--- src/rtl/sys_arr_if.sv ---
// rtl/sys_arr_if.sv - edge operand and cycle-count bundle for the sys_arr systolic array
interface sys_arr_if;
    logic [31:0] l11, l21, l31, l41;
    logic [31:0] u11, u12, u13, u14;
    logic [3:0]  count;

    modport master (
        output l11, l21, l31, l41,
        output u11, u12, u13, u14,
        input  count
    );

    modport slave (
        input  l11, l21, l31, l41,
        input  u11, u12, u13, u14,
        output count
    );
endinterface

--- src/rtl/sys_arr.sv ---
// rtl/sys_arr.sv - 4x4 output-stationary FP32 multiply-accumulate systolic array
module sys_arr (
    input  logic     clk,
    input  logic     rst,
    sys_arr_if.slave bus
);
    localparam logic [31:0] QNAN = 32'h7FC00000;

    function automatic logic [4:0] lzc27(input logic [26:0] v);
        logic [4:0] n;
        logic       found;
        n     = 5'd0;
        found = 1'b0;
        for (int k = 26; k >= 0; k--) begin
            if (v[k]) found = 1'b1;
            else if (!found) n = n + 5'd1;
        end
        return n;
    endfunction

    function automatic logic [31:0] fp_mul(input logic [31:0] x, input logic [31:0] y);
        logic              s, g, st;
        logic [47:0]       p;
        logic [23:0]       m;
        logic [24:0]       mr;
        logic signed [9:0] e;
        if (&x[30:23] || &y[30:23]) return QNAN;
        // Denormal operands flush to zero, and any zero operand yields +0.
        if (x[30:23] == 8'd0 || y[30:23] == 8'd0) return 32'h0;
        s = x[31] ^ y[31];
        p = {24'd0, 1'b1, x[22:0]} * {24'd0, 1'b1, y[22:0]};
        e = $signed({2'b00, x[30:23]}) + $signed({2'b00, y[30:23]}) - 10'sd127;
        if (p[47]) begin
            m  = p[47:24];
            g  = p[23];
            st = |p[22:0];
            e  = e + 10'sd1;
        end else begin
            m  = p[46:23];
            g  = p[22];
            st = |p[21:0];
        end
        mr = {1'b0, m} + {24'd0, g & (st | m[0])};
        if (mr[24]) begin
            m = mr[24:1];
            e = e + 10'sd1;
        end else begin
            m = mr[23:0];
        end
        if (e >= 10'sd255) return {s, 8'hFF, 23'd0};
        if (e <= 10'sd0) return {s, 31'd0};
        return {s, e[7:0], m[22:0]};
    endfunction

    function automatic logic [31:0] fp_add(input logic [31:0] x, input logic [31:0] y);
        logic              g, st, lost;
        logic [31:0]       a, b;
        logic [7:0]        d;
        logic [4:0]        sh, lz;
        logic [26:0]       ma, mb, res;
        logic [27:0]       sum;
        logic [23:0]       m;
        logic [24:0]       mr;
        logic signed [9:0] e;
        if ((&x[30:23] && |x[22:0]) || (&y[30:23] && |y[22:0])) return QNAN;
        // Infinities from multiplier overflow must survive accumulation.
        if (&x[30:23] && &y[30:23] && (x[31] != y[31])) return QNAN;
        if (&x[30:23]) return x;
        if (&y[30:23]) return y;
        if (x[30:23] == 8'd0 && y[30:23] == 8'd0) return {x[31] & y[31], 31'd0};
        if (x[30:23] == 8'd0) return y;
        if (y[30:23] == 8'd0) return x;
        if (y[30:0] > x[30:0]) begin
            a = y;
            b = x;
        end else begin
            a = x;
            b = y;
        end
        d    = a[30:23] - b[30:23];
        sh   = (d > 8'd27) ? 5'd27 : d[4:0];
        ma   = {1'b1, a[22:0], 3'b000};
        mb   = {1'b1, b[22:0], 3'b000};
        lost = |(mb & ((27'd1 << sh) - 27'd1));
        mb   = (mb >> sh) | {26'd0, lost};
        sum  = (a[31] == b[31]) ? ({1'b0, ma} + {1'b0, mb}) : ({1'b0, ma} - {1'b0, mb});
        if (sum == 28'd0) return 32'h0;
        e = $signed({2'b00, a[30:23]});
        if (sum[27]) begin
            res = sum[27:1] | {26'd0, sum[0]};
            e   = e + 10'sd1;
        end else begin
            lz  = lzc27(sum[26:0]);
            res = sum[26:0] << lz;
            e   = e - $signed({5'd0, lz});
        end
        m  = res[26:3];
        g  = res[2];
        st = |res[1:0];
        mr = {1'b0, m} + {24'd0, g & (st | m[0])};
        if (mr[24]) begin
            m = mr[24:1];
            e = e + 10'sd1;
        end else begin
            m = mr[23:0];
        end
        if (e >= 10'sd255) return {a[31], 8'hFF, 23'd0};
        if (e <= 10'sd0) return {a[31], 31'd0};
        return {a[31], e[7:0], m[22:0]};
    endfunction

    logic [31:0] l_edge [4];
    logic [31:0] u_edge [4];
    logic [3:0]  cnt_q, cnt_d;
    logic [3:0]  count;

    assign l_edge[0] = bus.l11;
    assign l_edge[1] = bus.l21;
    assign l_edge[2] = bus.l31;
    assign l_edge[3] = bus.l41;
    assign u_edge[0] = bus.u11;
    assign u_edge[1] = bus.u12;
    assign u_edge[2] = bus.u13;
    assign u_edge[3] = bus.u14;

    for (genvar i = 0; i < 4; i++) begin : g_row
        for (genvar j = 0; j < 4; j++) begin : g_col
            logic [31:0] left, top, acc_q, acc_d;

            if (j == 0) begin : g_lsrc
                assign left = l_edge[i];
            end else begin : g_lsrc
                assign left = g_row[i].g_col[j-1].g_a.a_q;
            end

            if (i == 0) begin : g_tsrc
                assign top = u_edge[j];
            end else begin : g_tsrc
                assign top = g_row[i-1].g_col[j].g_b.b_q;
            end

            always_comb begin
                acc_d = fp_add(acc_q, fp_mul(left, top));
            end

            always_ff @(posedge clk or negedge rst) begin
                if (!rst) acc_q <= '0;
                else      acc_q <= acc_d;
            end

            // The last column/row pipeline registers would feed nothing, so they are not built.
            if (j < 3) begin : g_a
                logic [31:0] a_q, a_d;
                always_comb a_d = left;
                always_ff @(posedge clk or negedge rst) begin
                    if (!rst) a_q <= '0;
                    else      a_q <= a_d;
                end
            end

            if (i < 3) begin : g_b
                logic [31:0] b_q, b_d;
                always_comb b_d = top;
                always_ff @(posedge clk or negedge rst) begin
                    if (!rst) b_q <= '0;
                    else      b_q <= b_d;
                end
            end
        end
    end

    always_comb begin
        cnt_d = (cnt_q == 4'd15) ? cnt_q : cnt_q + 4'd1;
    end

    always_ff @(posedge clk or negedge rst) begin
        if (!rst) cnt_q <= '0;
        else      cnt_q <= cnt_d;
    end

    assign count     = cnt_q;
    assign bus.count = count;

    logic [31:0] r11, r12, r13, r14, r21, r22, r23, r24;
    logic [31:0] r31, r32, r33, r34, r41, r42, r43, r44;
    assign r11 = g_row[0].g_col[0].acc_q;
    assign r12 = g_row[0].g_col[1].acc_q;
    assign r13 = g_row[0].g_col[2].acc_q;
    assign r14 = g_row[0].g_col[3].acc_q;
    assign r21 = g_row[1].g_col[0].acc_q;
    assign r22 = g_row[1].g_col[1].acc_q;
    assign r23 = g_row[1].g_col[2].acc_q;
    assign r24 = g_row[1].g_col[3].acc_q;
    assign r31 = g_row[2].g_col[0].acc_q;
    assign r32 = g_row[2].g_col[1].acc_q;
    assign r33 = g_row[2].g_col[2].acc_q;
    assign r34 = g_row[2].g_col[3].acc_q;
    assign r41 = g_row[3].g_col[0].acc_q;
    assign r42 = g_row[3].g_col[1].acc_q;
    assign r43 = g_row[3].g_col[2].acc_q;
    assign r44 = g_row[3].g_col[3].acc_q;
endmodule

--- src/flat_wrapper.sv ---
// flat-port wrapper written by rule: the top's interface ports become plain ports
module sys_arr_flat 
  (clk, rst, bus_l11, bus_l21, bus_l31, bus_l41, bus_u11, bus_u12, bus_u13, bus_u14, bus_count);
  sys_arr_if bus_i ();
  input  logic clk;
  input  logic rst;
  input wire logic [$bits(bus_i.l11)-1:0] bus_l11;
  input wire logic [$bits(bus_i.l21)-1:0] bus_l21;
  input wire logic [$bits(bus_i.l31)-1:0] bus_l31;
  input wire logic [$bits(bus_i.l41)-1:0] bus_l41;
  input wire logic [$bits(bus_i.u11)-1:0] bus_u11;
  input wire logic [$bits(bus_i.u12)-1:0] bus_u12;
  input wire logic [$bits(bus_i.u13)-1:0] bus_u13;
  input wire logic [$bits(bus_i.u14)-1:0] bus_u14;
  output wire logic [$bits(bus_i.count)-1:0] bus_count;
  assign bus_i.l11 = bus_l11;
  assign bus_i.l21 = bus_l21;
  assign bus_i.l31 = bus_l31;
  assign bus_i.l41 = bus_l41;
  assign bus_i.u11 = bus_u11;
  assign bus_i.u12 = bus_u12;
  assign bus_i.u13 = bus_u13;
  assign bus_i.u14 = bus_u14;
  assign bus_count = bus_i.count;
  sys_arr u_core (.clk(clk), .rst(rst), .bus(bus_i));
endmodule
--- config.mk ---
export PLATFORM = ihp-sg13g2
export DESIGN_NAME = sys_arr_flat
export DESIGN_NICKNAME = d
export VERILOG_FILES = /design/src/rtl/sys_arr_if.sv /design/src/rtl/sys_arr.sv /design/src/flat_wrapper.sv
export SDC_FILE = /design/constraint.sdc
export NUM_CORES = 1
export LEC_CHECK = 0
export BUFFER_PORTS_ARGS = -buffer_cell sg13g2_buf_2
export CAP_MARGIN = 10
export CORE_AREA = 20 20 83 86
export CTS_CLUSTER_SIZE = 8
export DETAILED_ROUTE_END_ITERATION = 7
export DIE_AREA = 0 0 103 106
export PLACE_DENSITY = 0.95
export SYNTH_ARGS = -nofsm -noshare
export SYNTH_HDL_FRONTEND = slang
export SYNTH_SLANG_ARGS = --single-unit
--- constraint.sdc ---
create_clock -name clk -period 1.3 [get_ports clk]
set_input_delay 0.065 -clock clk [delete_from_list [all_inputs] [get_ports clk]]
set_output_delay 0.065 -clock clk [all_outputs]
set_load 0.02 [all_outputs]
### Yosys cells after proc, flatten, opt, wreduce, memory -nomap -nowiden

Index checks and enable logic that the tools add are counted.

* output and inout port bits: 4
* memory bits (read-only): 0
* memories kept: 0
* register bits: 4
* bits in latches: 0
* bits in writable memories: 0
* input bits: 258
* logic and storage cells: 3

* $add $sub $neg: 1
* bitwise gates (word level): 0
* reductions and logical operators: 0
* magnitude comparators: 0
* eq/ne operators: 1
* mux-type cells: 0
* multiply operators: 0
* divide/modulo/power cells: 0
* shift operators: 0

Operators with widths (count)
* $add A4 B1 Y4 const B: 1
* $eq A4 B4 Y1 const B: 1

### Longest topological paths before layout

* depth in word-level cells: 1
* gate-level depth with buffers: 2
* mapped depth without buffers: 2

### Worst setup path before layout

OpenSTA, ideal clock, no wires.

* kind: register -> register
* from: register u_core.cnt_q[0], in the netlist u_core.bus.count[0]
* to: register u_core.cnt_q[2], in the netlist u_core.bus.count[2]
* data required time: 1178 ps
* path buffers: 0
* data arrival time: 529 ps
* period minus slack after synthesis: 651 ps
* slack: 649 ps
* stages on the path, launching flop included: 3
* setup time: 122 ps
* cell sequence: dfrbpq_1 -> and2_2 -> mux2_1

* cells in the longest elaborated chain, start to end: 1
* elaborated cells between the ends (all ways): 2
* those cells by class: add/sub: 1; eq/ne: 1

RTL lines
* from (decl): RTL line sys_arr.sv:114 `logic [3:0] cnt_q, cnt_d;`
* from (signal assigned): RTL line sys_arr.sv:178 `else cnt_q <= cnt_d;`
* $add A4 B1 Y4 or $eq A4 B4 Y1 (tied branches): RTL line sys_arr.sv:173 `cnt_d = (cnt_q == 4'd15) ? cnt_q : cnt_q + 4'd1;`

Parallel ways exist; a longest one is shown, timed or not.
A chain may end at the register's enable or synchronous reset.

### Worst setup path after layout

* from: register u_core.cnt_q[1], in the netlist u_core.bus.count[1]
* to: register u_core.cnt_q[2], in the netlist u_core.bus.count[2]

The elaborated chain is that of the path after synthesis.

==> flow_summary_export.csv <==
group,metric,value,unit
outcome,status,"finished, final reports clean",
clock_network,clk_path_buf_depth,2,
yosys,syn_inst,14,
drt,drt_iter0_drc,7,
placement,place_hpwl,441,um
drt,viasPerCell,5.73,
power,power.density,615,nW/um2
placement,place_ws,0.691,ns
critical_path,path_cells,"and2_2 > mux2_1",
power,leakage,0.215,uW
critical_path,path_buf_inv,0,
yosys,syn_avg_cell_area,20.9,um2
clock_network,htree_levels,1,
clock_network,ctsHoldBuffers,0,
sta,slew_violations,0,
layout,drive_gt1_frac,0.409,
yosys,yosysSeqAreaShare,0.671,
yosys,synth_most_common_cell,"dfrbpq_1",
sta,hold_viol,0,
layout,seqCellArea,196,um2
sta,rsz0062_at_grt,"no",
layout,fillers,285,
critical_path,cp-end-kind,"flip-flop",
yosys,ys_ff_latch,4,
drt,highest_layer,"Metal3",
global_routing,grtUsageTotal,0.00992,
layout,multi_input_area,96.2,um2
critical_path,cp.required,1.31,ns
yosys,ys.flop_type,"dfrbpq_1",
critical_path,critical_path_arrival,0.63,ns
power,peakVddDrop,0.769,mV
clock_network,cts_tree,"built",
drt,num_vias,126,
die,die_h,106,um
global_routing,grt_pass1_wl,878,um
critical_path,cp_slowest_cell,"dfrbpq_1",
global_routing,antenna_found_initial,0,
drt,drt-pass1-iter-count,2,
drt,dr_wl_metal3,392,um
sta,drv_fanout,0,
clock_network,cts.clk_slew.worst_paths,0.03,ns
layout,largest_reg_flops,4,
clock_network,worstSkewPairLatency,0.13,ns
yosys,ys_top_cells_by_area,"dfrbpq_1 67%, mux2_1 6.2%, nand2b_1 6.2%, nand3_1 6.2%, nand2_1 5.0%",
worst_hold_path,min_path_type,"in -> async",
placement,gp_congestion,0.485,
sta,setup_viol,0,
layout,final_nets,282,
critical_path,critical-path-top-delay-family,"flip-flops",
drt,route.detailed.drc,0,
die,rows,16,
yosys,syn_area,292,um2
placement,portBuffers,5,
yosys,netlist.area_leader.share,0.671,
global_routing,grt_pass1_vias,134,
sta,fmax,1620,MHz
die,dieArea,10900,um2
yosys,ys_types,8,
critical_path,cp-start-kind,"flip-flop",
clock_network,ctsRootBufferMaster,"buf_2",
global_routing,grt.overflow.total,0,
clock_network,cts_inserted_buffers,3,
drt,drt-metal2-wl,174,um
drt,metal4_length,0,um
sta,period_share,0.475,
global_routing,grt_max_degree,7,
yosys,syn-num-nets,272,
drt,drt_wl_total,567,um
drt,wl_per_cell,25.8,um
clock_network,ctsResizeCount,0,
drt,drtAntennaViolNets,0,
sta,period_minus_slack,0.618,ns
clock_network,clkSinkCount,4,
die,die_w,103,um
sta,fin_skew,0.000321,ns
run,maxCapViolations,0,
sta,setup_tns,0,ns
die,io-pin-count,262,
sta,worst_pin_slew,0.0982,ns
die,start_util,0.0774,
critical_path,crit_type,"reg -> reg",
die,nWellTaps,0,
yosys,ys_top_cells_by_count,"4 x dfrbpq_1, 2 x nand2_1, 2 x nand2b_1, 2 x nand3_1",
critical_path,cp_max_fo,5,
clock_network,postCtsSetupRepairBufs,0,
critical_path,slowest_delay,0.21,ns
layout,antenna_cells,0,
die,core,3770,um2
sta,relSlewSlack,0.961,
sta,fin_ws,0.682,ns
sta,holdWs,0.128,ns
yosys,synth_largest_area_cell,"dfrbpq_1",
layout,area_growth,24.8,%
yosys,ys_warn_count,1,
## layout by cell type (no fill, tap or decap)
| cell | synthesis | routed |
|---|---|---|
| nand2b_1 | 2 | 2 |
| a21oi_1 | 1 | 1 |
| buf_2 | 0 | 8 |
| nand3_1 | 2 | 2 |
| and2_2 | 1 | 1 |
| dfrbpq_1 | 4 | 4 |
| nand2_1 | 2 | 2 |
| mux2_1 | 1 | 1 |
| nor2_1 | 1 | 1 |
## cell families after synthesis
logic type / Yosys count / synth area share
simple gates: 8 / 0.236
flops: 4 / 0.671
compound gates: 1 / 0.0311
mux: 1 / 0.0621
## per-layer routing
| metal | GRT usage | up-vias |
|---|---|---|
| Metal5 | 0 | - |
| Metal4 | 0 | 0 |
| Metal3 | 0.0263 | 0 |
| Metal2 | 0.0106 | 60 |
| Metal1 | - | 66 |
## area by class of cell
| type | instances | share of cell area |
|---|---|---|
| clock buffers | 3 | 0.0746 |
| repair buffers | 5 | 0.124 |
| flip-flops and latches | 4 | 0.537 |
| multi-input cells | 10 | 0.264 |
## final timing paths
path / startpoint / to / slack [ns] / cells past startpoint
max in group asynchronous: rst / u_core.bus.count[0]$_DFFE_PN0N_ / 1.15 / 1
hold / removal: rst / u_core.bus.count[1]$_DFFE_PN0N_ / 0.13 / 1
setup / recovery: u_core.bus.count[1]$_DFFE_PN0N_ / u_core.bus.count[2]$_DFFE_PN0N_ / 0.68 / 2
setup reg to reg: u_core.bus.count[1]$_DFFE_PN0N_ / u_core.bus.count[2]$_DFFE_PN0N_ / 0.68 / 2
min in group clk: u_core.bus.count[0]$_DFFE_PN0N_ / u_core.bus.count[0]$_DFFE_PN0N_ / 0.30 / 1
hold reg to reg: u_core.bus.count[0]$_DFFE_PN0N_ / u_core.bus.count[0]$_DFFE_PN0N_ / 0.30 / 1
## worst reg2reg max path, delay by kind of cell, from the launching register on
kind / cells / stage delay, ns
mux: 1 / 0.16
simple gates: 1 / 0.13
flops: 1 / 0.21
## power breakdown
group,switching (uW),internal (uW)
clock,28.6,44.9
combinational,1.37,0.783
sequential,0,149
total,30.0,194
## through the flow
| step | utilization | cell area [um2] | instances | power (uW) |
|---|---|---|---|---|
| 5_1_grt | 0.0966 | 365 | 22 | 235 |
| 2_1_floorplan | - | 292 | 14 | 150 |
| 3_5_place_dp | 0.0894 | 337 | 19 | 152 |
| 3_3_place_gp | 0.0894 | 337 | 19 | 152 |
| 6_report | 0.0966 | 365 | 22 | 224 |
| 4_1_cts | 0.0966 | 365 | 22 | 228 |
(Power assumes the default switching activity.)
